<file path="src/rtl/mult_share_arbiter_if.sv">
// Bus bundle between two multiply clients, the shared multiplier and the
// arbiter that multiplexes them.
//   slave  : arbiter view (requests, operands, multiplier product in; grants,
//            dones, product, busy and multiplier load/operands out)
//   master : environment view (clients plus the external multiplier)
interface mult_share_arbiter_if #(
  parameter int unsigned WIDTH = 6
);
  localparam int unsigned PROD_W = 2 * WIDTH;

  // Requester 0
  logic              req0;
  logic [WIDTH-1:0]  a0;
  logic [WIDTH-1:0]  b0;
  logic              gnt0;
  logic              done0;

  // Requester 1
  logic              req1;
  logic [WIDTH-1:0]  a1;
  logic [WIDTH-1:0]  b1;
  logic              gnt1;
  logic              done1;

  // Shared result and status
  logic [PROD_W-1:0] product;
  logic              busy;

  // Multiplier side
  logic              mult_load;
  logic [WIDTH-1:0]  mult_a;
  logic [WIDTH-1:0]  mult_b;
  logic [PROD_W-1:0] mult_product;

  modport slave (
    input  req0, a0, b0, req1, a1, b1, mult_product,
    output gnt0, gnt1, done0, done1, product, busy, mult_load, mult_a, mult_b
  );

  modport master (
    output req0, a0, b0, req1, a1, b1, mult_product,
    input  gnt0, gnt1, done0, done1, product, busy, mult_load, mult_a, mult_b
  );
endinterface

</file>
<file path="src/rtl/mult_share_arbiter.sv">
// Round-robin controller sharing one external sequential multiplier between
// two requesters. Captures the winner's operands, strobes the multiplier
// load, waits out the fixed multiplier latency, then returns the product
// with a one-cycle done pulse to the owning requester.
// Ports:
//   clk  - system clock, rising edge
//   rst  - asynchronous active-high reset
//   bus  - slave side of mult_share_arbiter_if (requests/operands in,
//          grant/done pulses, product, busy, multiplier load/operands out)
module mult_share_arbiter #(
  parameter int unsigned WIDTH    = 6,
  parameter int unsigned MULT_LAT = 6
) (
  input  logic                  clk,
  input  logic                  rst,
  mult_share_arbiter_if.slave   bus
);

  localparam int unsigned PROD_W = 2 * WIDTH;
  localparam int unsigned CNT_W  = (MULT_LAT > 1) ? $clog2(MULT_LAT) : 1;

  typedef enum logic [1:0] {
    IDLE = 2'd0,
    LOAD = 2'd1,
    RUN  = 2'd2,
    DONE = 2'd3
  } state_e;

  state_e             state_q, state_d;
  logic [CNT_W-1:0]   cnt_q, cnt_d;
  logic               owner_q, owner_d;
  logic               last_q, last_d;
  logic               gnt0_q, gnt0_d;
  logic               gnt1_q, gnt1_d;
  logic               done0_q, done0_d;
  logic               done1_q, done1_d;
  logic [PROD_W-1:0]  product_q, product_d;
  logic               busy_q, busy_d;
  logic               mult_load_q, mult_load_d;
  logic [WIDTH-1:0]   mult_a_q, mult_a_d;
  logic [WIDTH-1:0]   mult_b_q, mult_b_d;
  logic               win1;

  // State and output registers
  always_ff @(posedge clk or posedge rst) begin
    if (rst) begin
      state_q     <= IDLE;
      cnt_q       <= '0;
      owner_q     <= 1'b0;
      last_q      <= 1'b1;
      gnt0_q      <= 1'b0;
      gnt1_q      <= 1'b0;
      done0_q     <= 1'b0;
      done1_q     <= 1'b0;
      product_q   <= '0;
      busy_q      <= 1'b0;
      mult_load_q <= 1'b0;
      mult_a_q    <= '0;
      mult_b_q    <= '0;
    end else begin
      state_q     <= state_d;
      cnt_q       <= cnt_d;
      owner_q     <= owner_d;
      last_q      <= last_d;
      gnt0_q      <= gnt0_d;
      gnt1_q      <= gnt1_d;
      done0_q     <= done0_d;
      done1_q     <= done1_d;
      product_q   <= product_d;
      busy_q      <= busy_d;
      mult_load_q <= mult_load_d;
      mult_a_q    <= mult_a_d;
      mult_b_q    <= mult_b_d;
    end
  end

  // Requester 1 wins if alone, or on a tie when requester 0 was served last
  assign win1 = bus.req1 && (!bus.req0 || !last_q);

  // Next-state and next-output logic
  always_comb begin
    state_d     = state_q;
    cnt_d       = cnt_q;
    owner_d     = owner_q;
    last_d      = last_q;
    gnt0_d      = 1'b0;
    gnt1_d      = 1'b0;
    done0_d     = 1'b0;
    done1_d     = 1'b0;
    product_d   = product_q;
    mult_load_d = 1'b0;
    mult_a_d    = mult_a_q;
    mult_b_d    = mult_b_q;

    unique case (state_q)
      IDLE: begin
        if (bus.req0 || bus.req1) begin
          owner_d     = win1;
          mult_a_d    = win1 ? bus.a1 : bus.a0;
          mult_b_d    = win1 ? bus.b1 : bus.b0;
          gnt0_d      = !win1;
          gnt1_d      = win1;
          mult_load_d = 1'b1;
          state_d     = LOAD;
        end
      end
      LOAD: begin
        cnt_d   = '0;
        state_d = RUN;
      end
      RUN: begin
        cnt_d = cnt_q + CNT_W'(1);
        if (cnt_q == CNT_W'(MULT_LAT - 1)) begin
          product_d = bus.mult_product;
          done0_d   = !owner_q;
          done1_d   = owner_q;
          last_d    = owner_q;
          state_d   = DONE;
        end
      end
      DONE: begin
        state_d = IDLE;
      end
      default: begin
        state_d = IDLE;
      end
    endcase

    // Busy mirrors the registered state so it stays aligned with it
    busy_d = (state_d != IDLE);
  end

  assign bus.gnt0      = gnt0_q;
  assign bus.gnt1      = gnt1_q;
  assign bus.done0     = done0_q;
  assign bus.done1     = done1_q;
  assign bus.product   = product_q;
  assign bus.busy      = busy_q;
  assign bus.mult_load = mult_load_q;
  assign bus.mult_a    = mult_a_q;
  assign bus.mult_b    = mult_b_q;

endmodule
</file>
<file path="src/flat_wrapper.sv">
// flat-port wrapper written by rule: the top's interface ports become plain ports
module mult_share_arbiter_flat 
#(
  parameter int unsigned WIDTH    = 6,
  parameter int unsigned MULT_LAT = 6
)
  (clk, rst, bus_req0, bus_a0, bus_b0, bus_req1, bus_a1, bus_b1, bus_mult_product, bus_gnt0, bus_gnt1, bus_done0, bus_done1, bus_product, bus_busy, bus_mult_load, bus_mult_a, bus_mult_b);
  mult_share_arbiter_if #(.WIDTH(WIDTH)) bus_i ();
  input  logic clk;
  input  logic rst;
  input wire logic [$bits(bus_i.req0)-1:0] bus_req0;
  input wire logic [$bits(bus_i.a0)-1:0] bus_a0;
  input wire logic [$bits(bus_i.b0)-1:0] bus_b0;
  input wire logic [$bits(bus_i.req1)-1:0] bus_req1;
  input wire logic [$bits(bus_i.a1)-1:0] bus_a1;
  input wire logic [$bits(bus_i.b1)-1:0] bus_b1;
  input wire logic [$bits(bus_i.mult_product)-1:0] bus_mult_product;
  output wire logic [$bits(bus_i.gnt0)-1:0] bus_gnt0;
  output wire logic [$bits(bus_i.gnt1)-1:0] bus_gnt1;
  output wire logic [$bits(bus_i.done0)-1:0] bus_done0;
  output wire logic [$bits(bus_i.done1)-1:0] bus_done1;
  output wire logic [$bits(bus_i.product)-1:0] bus_product;
  output wire logic [$bits(bus_i.busy)-1:0] bus_busy;
  output wire logic [$bits(bus_i.mult_load)-1:0] bus_mult_load;
  output wire logic [$bits(bus_i.mult_a)-1:0] bus_mult_a;
  output wire logic [$bits(bus_i.mult_b)-1:0] bus_mult_b;
  assign bus_i.req0 = bus_req0;
  assign bus_i.a0 = bus_a0;
  assign bus_i.b0 = bus_b0;
  assign bus_i.req1 = bus_req1;
  assign bus_i.a1 = bus_a1;
  assign bus_i.b1 = bus_b1;
  assign bus_i.mult_product = bus_mult_product;
  assign bus_gnt0 = bus_i.gnt0;
  assign bus_gnt1 = bus_i.gnt1;
  assign bus_done0 = bus_i.done0;
  assign bus_done1 = bus_i.done1;
  assign bus_product = bus_i.product;
  assign bus_busy = bus_i.busy;
  assign bus_mult_load = bus_i.mult_load;
  assign bus_mult_a = bus_i.mult_a;
  assign bus_mult_b = bus_i.mult_b;
  mult_share_arbiter #(.WIDTH(WIDTH), .MULT_LAT(MULT_LAT)) u_core (.clk(clk), .rst(rst), .bus(bus_i));
endmodule
</file>
<file path="config.mk">
export PLATFORM = asap7
export DESIGN_NAME = mult_share_arbiter_flat
export DESIGN_NICKNAME = d
export VERILOG_FILES = /design/src/rtl/mult_share_arbiter_if.sv /design/src/rtl/mult_share_arbiter.sv /design/src/flat_wrapper.sv
export SDC_FILE = /design/constraint.sdc
export NUM_CORES = 1
export LEC_CHECK = 0
export BUFFER_PORTS_ARGS = -buffer_cell BUFx2_ASAP7_75t_R
export CAP_MARGIN = 10
export CORE_ASPECT_RATIO = 0.9
export CORE_UTILIZATION = 54
export CORNER = WC
export DETAILED_ROUTE_END_ITERATION = 8
export GPL_TIMING_DRIVEN = 0
export PLACE_DENSITY = 0.92
export SLEW_MARGIN = 30
export SYNTH_ARGS = -nofsm -noshare
export SYNTH_HDL_FRONTEND = slang
export SYNTH_SLANG_ARGS = --single-unit
</file>
<file path="constraint.sdc">
# times in ps, capacitances in fF
create_clock -name clk -period 800 [get_ports clk]
set_input_delay 80 -clock clk [delete_from_list [all_inputs] [get_ports clk]]
set_output_delay 80 -clock clk [all_outputs]
set_load 2 [all_outputs]
</file>
==> results of run 1 <==
kinds of logic after synthesis:
group           Yosys count  synth area share
buf+inv                  47            0.1152
flops                    37            0.5960
compound gates           33            0.1834
simple gates             25           0.09665
xor+xnor                  1          0.006815
other cells               1          0.001859
worst max-delay path: cells and delay by family (launching register included):
kind | cells | cell delay (ps)
simple gates | 2 | 96
flops | 1 | 120
buf+inv | 3 | 104
compound gates | 1 | 34
cell usage after synthesis:
library cell,instances
AND2x2,1
AND3x1,2
AO21x1,2
AO222x2,12
AO32x1,2
AOI21x1,1
BUFx12f,1
BUFx2,4
BUFx6f,3
DFFASRHQNx1,37
INVx1,38
INVx2,1
NAND2x1,14
NOR2x1,1
NOR2x2,1
OA211x2,1
OA21x2,12
OAI21x1,3
OR2x2,2
OR3x1,3
OR5x1,1
TIEHIx1,1
XOR2x2,1
state kept, by name, indices dropped and copies added (netlist names), 2 cells and up:
signal,flops
u_core.bus.mult_a,6
u_core.bus.mult_b,6
u_core.bus.product,12
u_core.cnt_q,3
u_core.state_q,2
power by group through the flow:
stage	Sequential [mW]	Combinational [mW]	Clock, mW
floorplan	0.0836	0.0712	0
global placement	0.0845	0.0956	0
detailed placement	0.0851	0.0973	0
CTS	0.0838	0.0977	0.0219
global route	0.0850	0.102	0.0230
finish	0.0837	0.0970	0.0214
layer usage:
layer  up-vias  global-route usage  share of wire
M1         655                   -              -
M5           0             0.05015          0.099
M6           0                   0              0
M7           -                   0              0
M2         852              0.1495           0.29
M3         152              0.1605           0.47
M4          50             0.03986           0.14
path summary, 6_finish.rpt:
path	end	cells after the start	slack, ps
max	u_core.bus.product[1]	6	413
min	u_core.bus.product[6]	2	13
max reg2reg	u_core.bus.product[1]	6	413
min reg2reg	u_core.bus.done1	1	82
max in group asynchronous	u_core.bus.mult_b[3]	4	659
min in group clk	u_core.bus.product[10]	2	31
cell type report:
type / count / area [um^2] / share of cell area
Buffer: 8 / 0.9914 / 0.03066
Clock buffer: 7 / 0.6124 / 0.01894
Inverter: 39 / 1.735 / 0.05365
Multi-Input combinational cell: 59 / 6.751 / 0.2087
Sequential cell: 37 / 14.03 / 0.4337
Tap cell: 44 / 1.283 / 0.03968
Tie cell: 37 / 1.618 / 0.05005
Timing Repair Buffer: 71 / 5.322 / 0.1646
==> run summary, run 1 <==
maximum buffer depth of the clock tree = 2
peak clock frequency supported by timing = 2.587 GHz
M4 wire length = 60 um
hold-fix buffers at CTS = 0
post-CTS setup-driven buffer insertion count = 0
chip height = 8.262 um
status = complete, no violations
worst skew pair latency = 76 ps
Total Neg Setup Slack = 0 ps
sum of M3 wire segment lengths after detailed routing = 204 um
overall die area = 74.01 um^2
post-synth top area share = 0.5960
leakage power = 290.3 nW
count of standard-cell rows = 22
final weighted congestion in routability-driven placement = 0.4902
required time worst endpoint = 848 ps
portion of total power attributed to combinational logic = 0.480
reported net switching power = 68.98 uW
post-layout net count = 298
Final setup violation count = 0
total power per unit cell area = 6250 nW/um^2
core area = 41.06 um^2
CTS Sinks = 37
Peak VDD IR = 0.002257 V
Period Utilization, post-route = 0.4832
number of buffers added on ports = 69
Area contributors post-synth = DFFASRHQNx1, AO222x2, INVx1
I/O pin count = 70
starting density of the core = 0.5732
ratio of cells with drive above 1 in the final layout = 0.4574
commonest non-fill, non-tap cell in the layout = BUFx2
Clock Tree Root = BUFx2
worst reg2reg path startpoint = u_core.state_q[0]
first-pass GRT wire length = 747 um
Seq pwr share = 0.414
Synth Register Bits = 37
DP HPWL = 364.8 um
net switching share of the total power = 0.3413
Worst Path Max Fanout = 10
total standard cell area after synthesis = 23.53 um^2
Cell Area, Placed = 31.73 um^2
DRC violation count after routing = 0
worst-case setup margin in the final layout = 413.4 ps
count of H-tree levels built during CTS = 2
critical path, cell by cell = INVx2 > OR5x1 > BUFx6f > BUFx12f > NAND2x1 > OA21x2
count of endpoints failing hold in the final timing report = 0
mean instance size in the synthesized netlist = 0.1634 um^2
first-iteration detailed-routing DRC count = 21
slowest library cell on the worst path = DFFASRHQNx1
wire length on M2 = 125 um
count of max-cap constraint violations = 0
Via Count = 1709
CP arrival = 434 ps
transition time at the pin with the least slew margin = 80.94 ps
fill count = 216
final antenna-violating net count = 0
CP Launch Point = u_core.state_q[0]
worst-case headroom to the max-slew limit = 0.7471
count of pins over their slew limit = 0
die width = 8.958 um
Finished Core Util = 0.7876
sequential fraction of the synthesis area = 0.5960
largest net degree at the start of global routing = 16
Placed Cells = 295
maximum single-stage delay on the critical path = 120 ps
Hold WC Path Type = in -> async
synth unique cells = 23
Total Power Consumption = 202.1 uW
unrepaired setup endpoints after global routing = no
global route overflow = 0
total global routing track utilization = 0.08075
Hold Slack = 13.21 ps
type of origin of the critical path = flip-flop
CTS-repair resized insts = 0
via count of the first global-routing pass = 1728
kind of end point of the critical path = flip-flop
antenna cells = 0
DR pass1 iterations = 2
Pint = 132.9 uW
clock input transition at the sequential cells of the worst setup and hold paths = 46 ps
average vias per placed instance = 5.659
Wirelength per Cell = 1.437 um
cell type contributing the most total cell area after synthesis = DFFASRHQNx1
final non-filler cell total = 302
Clock Power Share = 0.106
total clock buffers created by CTS = 5
DRT Wirelength = 434 um
type of the worst setup path = reg -> reg
clock tree from TritonCTS = built
Syn. warnings = 1
Syn Inst Count = 144
worst slack after detailed placement = 424.7 ps
Layout Area Growth over Synthesis = 37.42%
highest-count cells in the layout ignoring fill and taps = BUFx2, INVx1, DFFASRHQNx1, TIEHIx1, NAND2x1
total non-filler cell area in the finished layout = 32.34 um^2
min Tclk post-route = 386.6 ps
Final Skew = 6.980 ps
Note: power is estimated with default switching activity, not from simulation.
==> run 2: changes to the inputs <==
Settings changed: CORE_UTILIZATION 54 to 45, PLACE_DENSITY 0.92 to 0.83.
Clock period 800 ps to 350 ps, I/O delays scaled along.
==> run 2 against run 1 <==
  * The run now ends with setup timing unresolved
  * Via count increased by 12%
  * Sequential power increased by 130%
  * Power increased by 140%
  * Combinational power increased to 2.6 times the previous value
  * Non-clock buffer count increased by 50
  * Largest cell class unchanged
==> run summary, run 2 (synthesis gave the netlist of run 1 again) <==
worst-case headroom to the max-slew limit = 0.7400
first-pass GRT wire length = 820 um
wire length on M2 = 146 um
die width = 9.622 um
peak clock frequency supported by timing = 2.793 GHz
flip-flop count of the largest register after layout = 12
worst-case setup margin in the final layout = -8.029 ps
Crit path buffers/inverters = 3
worst reg2reg path depth = 6
I/O pin count = 70
final antenna-violating net count = 0
transition time at the pin with the least slew margin = 83.21 ps
count of H-tree levels built during CTS = 2
worst reg2reg path startpoint = u_core.state_q[0]
type of the worst setup path = reg -> reg
starting density of the core = 0.4611
min Tclk post-route = 358.0 ps
cell family with the largest share of critical-path delay = flip-flops
first-iteration detailed-routing DRC count = 21
Total Power Consumption = 492.0 uW
Wirelength per Cell = 1.368 um
total global routing track utilization = 0.07763
DRT Wirelength = 491 um
CTS Sinks = 37
Clock Tree Root = BUFx2
failing checks = setup timing
type of origin of the critical path = flip-flop
Layout Area Growth over Synthesis = 56.20%
DRC violation count after routing = 0
total power per unit cell area = 13390 nW/um^2
highest-count cells in the layout ignoring fill and taps = BUFx2, INVx1, DFFASRHQNx1, TIEHIx1
count of pins over their slew limit = 0
global route overflow = 0
worst skew pair latency = 78 ps
antenna cells = 0
Worst Path Max Fanout = 8
DR pass1 iterations = 3
post-layout net count = 348
core area = 51.03 um^2
crit path to = u_core.bus.product[3]
status = finished with violations
cell depth of the worst min-delay path = 3
total clock buffers created by CTS = 5
required time worst endpoint = 402 ps
number of buffers added on ports = 69
unrepaired setup endpoints after global routing = yes
average vias per placed instance = 5.337
Hold WC Path Type = in -> reg
maximum buffer depth of the clock tree = 2
final weighted congestion in routability-driven placement = 0.5106
DP HPWL = 347.9 um
overall die area = 85.25 um^2
Peak VDD IR = 0.003645 V
CP arrival = 410 ps
slowest library cell on the worst path = DFFASRHQNx1
sum of M3 wire segment lengths after detailed routing = 231 um
slack of the worst reg-to-reg path = -8 ps
CP Launch Point = u_core.state_q[0]
worst slack after detailed placement = -27.27 ps
critical path, cell by cell = INVx2 > OR5x1 > BUFx6f > BUFx12f > NAND2x1 > OA21x2
worst reg2reg endpoint = u_core.bus.product[3]
count of max-cap constraint violations = 0
Period Utilization, post-route = 1.023
Via Count = 1916
clock input transition at the sequential cells of the worst setup and hold paths = 53 ps
leakage power = 354.6 nW
M4 wire length = 75 um
count of endpoints failing hold in the final timing report = 0
Final Skew = 9.363 ps
Final setup violation count = 12
commonest non-fill, non-tap cell in the layout = BUFx2
ratio of cells with drive above 1 in the final layout = 0.5631
clock tree from TritonCTS = built
instance count on the critical path = 6
count of standard-cell rows = 25
chip height = 8.860 um
maximum single-stage delay on the critical path = 113 ps
largest net degree at the start of global routing = 22
via count of the first global-routing pass = 1854
kind of end point of the critical path = flip-flop
[run 2: area by class of cell]
class / instances / area [um^2]
Multi-Input combinational cell: 59 / 7.042
Buffer: 7 / 0.9331
Clock inverter: 1 / 0.07290
Clock buffer: 7 / 0.6124
Timing Repair Buffer: 122 / 9.244
Inverter: 39 / 1.750
Fill cell: 258 / 14.27
Tap cell: 50 / 1.458
Sequential cell: 37 / 14.03
Tie cell: 37 / 1.618
[run 2: worst min-delay path by stage]
| stage | startpoint | to | slack [ps] |
|---|---|---|---|
| finish | bus_mult_product[0] | u_core.bus.product[0] | 8 |
| global route | bus_mult_product[5] | u_core.bus.product[5] | 0.6 |
| CTS | bus_mult_product[3] | u_core.bus.product[3] | 5 |
| detailed placement | rst | u_core.bus.done0 | 63 |
| global placement | bus_mult_product[3] | u_core.bus.product[3] | 75 |
| floorplan | bus_mult_product[0] | u_core.bus.product[0] | 50 |
[run 2: per-layer routing]
layer / up-vias / GRT usage / part of all wire
M1: 756 / - / -
M2: 965 / 0.1496 / 0.30
M3: 151 / 0.1462 / 0.47
M4: 44 / 0.05123 / 0.15
M5: 0 / 0.03724 / 0.075
M6: 0 / 0 / 0
M7: - / 0 / 0
[run 2: worst reg2reg max path, stage delays in order, from the launching register on]
cell	delay [ps]
DFFASRHQNx1	113
INVx2	20
OR5x1	75
BUFx6f	38
BUFx12f	32
NAND2x1	20
OA21x2	34
[run 2: timing repair]
| action | 4_1_cts | 5_1_grt |
|---|---|---|
| pin swaps | 0 | 2 |
| hold buffers | 38 | 1 |
| resized for setup | 0 | 7 |
| hold endpoints to repair | 40 | 1 |
| endpoints found under the setup margin | 24 | 22 |
| setup buffers | 11 | 2 |
[run 2: stage by stage]
stage | hold WS [ps] | area (um^2) | TNS [ps] | cells | util
floorplan | 49.84 | 25.11 | -31.45 | 180 | -
global placement | 75.30 | 31.59 | -135.9 | 299 | 0.6191
detailed placement | 62.61 | 31.89 | -170.2 | 300 | 0.6249
CTS | 4.646 | 36.29 | -24.07 | 357 | 0.7111
global route | 0.6203 | 36.76 | -172.6 | 359 | 0.7203
finish | 7.825 | 36.76 | -62.46 | 359 | 0.7203
[run 2: power breakdown]
group | total [mW] | leakage, nW | internal, mW | switching [mW]
Combinational | 0.248 | 258 | 0.138 | 0.109
Clock | 0.0529 | 10.0 | 0.0220 | 0.0308
Sequential | 0.192 | 86.9 | 0.163 | 0.0287
Total | 0.492 | 355 | 0.323 | 0.169
==> run 3: changes to the inputs <==
--- a/config.mk
+++ b/config.mk
@@ -14,5 +14,4 @@
 export GPL_TIMING_DRIVEN = 0
 export PLACE_DENSITY = 0.83
-export SLEW_MARGIN = 30
 export SYNTH_ARGS = -nofsm -noshare
 export SYNTH_HDL_FRONTEND = slang
==> constraint.sdc (replaced) <==
# times in ps, capacitances in fF
create_clock -name clk -period 350 [get_ports clk]
set_input_delay 35 -clock clk [delete_from_list [all_inputs] [get_ports clk]]
set_output_delay 35 -clock clk [all_outputs]
set_load 1 [all_outputs]
==> run 3 against run 2 <==
  * The flow still finishes with violations (setup timing)
  * Global-route usage rose by 0.14 points
  * First-iteration DRC count decreased by 29%
  * Power is 0.55% lower
  * Critical path depth is the same
  * Sequential cell count stayed put
  * Wire length increased by 6.3%
  * Clock power is 19% higher
  * Die area unchanged
  * Critical path type unchanged
  * Largest cell class unchanged
  * Highest routed layer unchanged
==> run summary, run 3 (synthesis gave the netlist of run 1 again) <==
worst-case headroom to the max-slew limit = 0.6073
Total Power Consumption = 489.3 uW
Hold Path Sink = u_core.bus.mult_load
maximum buffer depth of the clock tree = 2
worst-case setup margin in the final layout = -6.038 ps
ratio of cells with drive above 1 in the final layout = 0.5696
cell family with the largest share of critical-path delay = flip-flops
kind of end point of the critical path = flip-flop
slowest library cell on the worst path = DFFASRHQNx1
clock tree from TritonCTS = built
worst reg2reg endpoint = u_core.bus.product[3]
status = finished with violations
Worst Path Max Fanout = 7
cell depth of the worst min-delay path = 3
transition time at the pin with the least slew margin = 125.7 ps
Hold WC Path Type = in -> reg
starting density of the core = 0.4611
worst reg2reg path startpoint = u_core.state_q[0]
critical path, cell by cell = INVx2 > OR5x1 > BUFx6f > BUFx12f > NAND2x1 > OA21x2
DRC violation count after routing = 0
peak clock frequency supported by timing = 2.809 GHz
DP HPWL = 350.5 um
Clock Tree Root = BUFx2
count of pins over their slew limit = 0
Wirelength per Cell = 1.426 um
Via Count = 1951
die width = 9.622 um
unrepaired setup endpoints after global routing = yes
Period Utilization, post-route = 1.017
worst skew pair latency = 79 ps
commonest non-fill, non-tap cell in the layout = BUFx2
Peak VDD IR = 0.003644 V
final weighted congestion in routability-driven placement = 0.5106
total clock buffers created by CTS = 5
total power per unit cell area = 13100 nW/um^2
Final setup violation count = 17
overall die area = 85.25 um^2
count of max-cap constraint violations = 0
highest-count cells in the layout ignoring fill and taps = BUFx2, INVx1, DFFASRHQNx1, TIEHIx1
flip-flop count of the largest register after layout = 12
via count of the first global-routing pass = 1862
required time worst endpoint = 403 ps
final antenna-violating net count = 0
CTS Sinks = 37
largest net degree at the start of global routing = 22
type of origin of the critical path = flip-flop
type of the worst setup path = reg -> reg
count of endpoints failing hold in the final timing report = 0
first-iteration detailed-routing DRC count = 15
number of buffers added on ports = 69
Final Skew = 9.222 ps
failing checks = setup timing
total global routing track utilization = 0.07902
I/O pin count = 70
DRT Wirelength = 522 um
instance count on the critical path = 6
antenna cells = 0
chip height = 8.860 um
clock input transition at the sequential cells of the worst setup and hold paths = 53 ps
worst reg2reg path depth = 6
average vias per placed instance = 5.331
slack of the worst reg-to-reg path = -6 ps
min Tclk post-route = 356.0 ps
DR pass1 iterations = 4
worst slack after detailed placement = -27.74 ps
global route overflow = 0
first-pass GRT wire length = 823 um
count of standard-cell rows = 25
start point of the worst hold path = bus_req0
CP arrival = 409 ps
core area = 51.03 um^2
Crit path buffers/inverters = 3
leakage power = 365.0 nW
maximum single-stage delay on the critical path = 113 ps
Layout Area Growth over Synthesis = 58.74%
post-layout net count = 355
count of H-tree levels built during CTS = 2
CP Launch Point = u_core.state_q[0]
[run 3: worst max-delay path by stage]
| stage | end | slack, ps |
|---|---|---|
| after global placement | u_core.bus.product[2] | -24 |
| after detailed placement | u_core.bus.product[11] | -28 |
| after floorplan | u_core.bus.product[0] | -6 |
| after CTS | u_core.bus.product[6] | -6 |
| final | u_core.bus.product[3] | -6 |
| after global routing | u_core.bus.product[8] | -13 |
[run 3: area by class of cell]
| type | instances | area [um^2] |
|---|---|---|
| timing repair buffer | 128 | 9.681 |
| fill | 260 | 13.68 |
| sequential | 37 | 14.03 |
| inverter | 39 | 1.735 |
| multi-input combinational | 59 | 6.984 |
| buffer | 8 | 1.006 |
| tie | 37 | 1.618 |
| tap | 50 | 1.458 |
| clock buffer | 8 | 0.8456 |
[run 3: layer usage]
metal  track usage  wire length [um]
M2          0.1440               156
M3          0.1508               257
M4         0.05419                69
M5         0.04235                40
M6               0                 0
M7               0                 0
[run 3: what timing repair did]
item                       in CTS  in global routing
hold buffers                   37                  8
hold endpoints to repair       40                 16
setup endpoints to repair      24                 20
setup buffers                  11                  2
gates resized for setup         2                  6
pin swaps                       0                  1
[run 3: where the power goes]
group          internal [mW]  leakage [nW]  switching [mW]
clock                 0.0322          14.1          0.0306
combinational          0.139           264          0.0961
sequential             0.163          86.9          0.0284
[run 3: metrics by stage]
stage                     area (um^2)  TNS [ps]    util  hold slack (ps)  instances
after floorplan                 25.11    -31.45       -            49.84        180
after global placement          31.59    -135.9  0.6191            75.30        299
after detailed placement        31.87    -179.4  0.6246            72.74        300
after CTS                       36.42    -53.61  0.7137          0.06048        356
after global routing            37.35    -182.9  0.7320           0.3875        366
final                           37.35    -60.90  0.7320            8.562        366
[run 3: worst reg2reg max path: stages (launching register included)]
cell	delay (ps)
DFFASRHQNx1	113
INVx2	20
OR5x1	75
BUFx6f	38
BUFx12f	33
NAND2x1	19
OA21x2	34
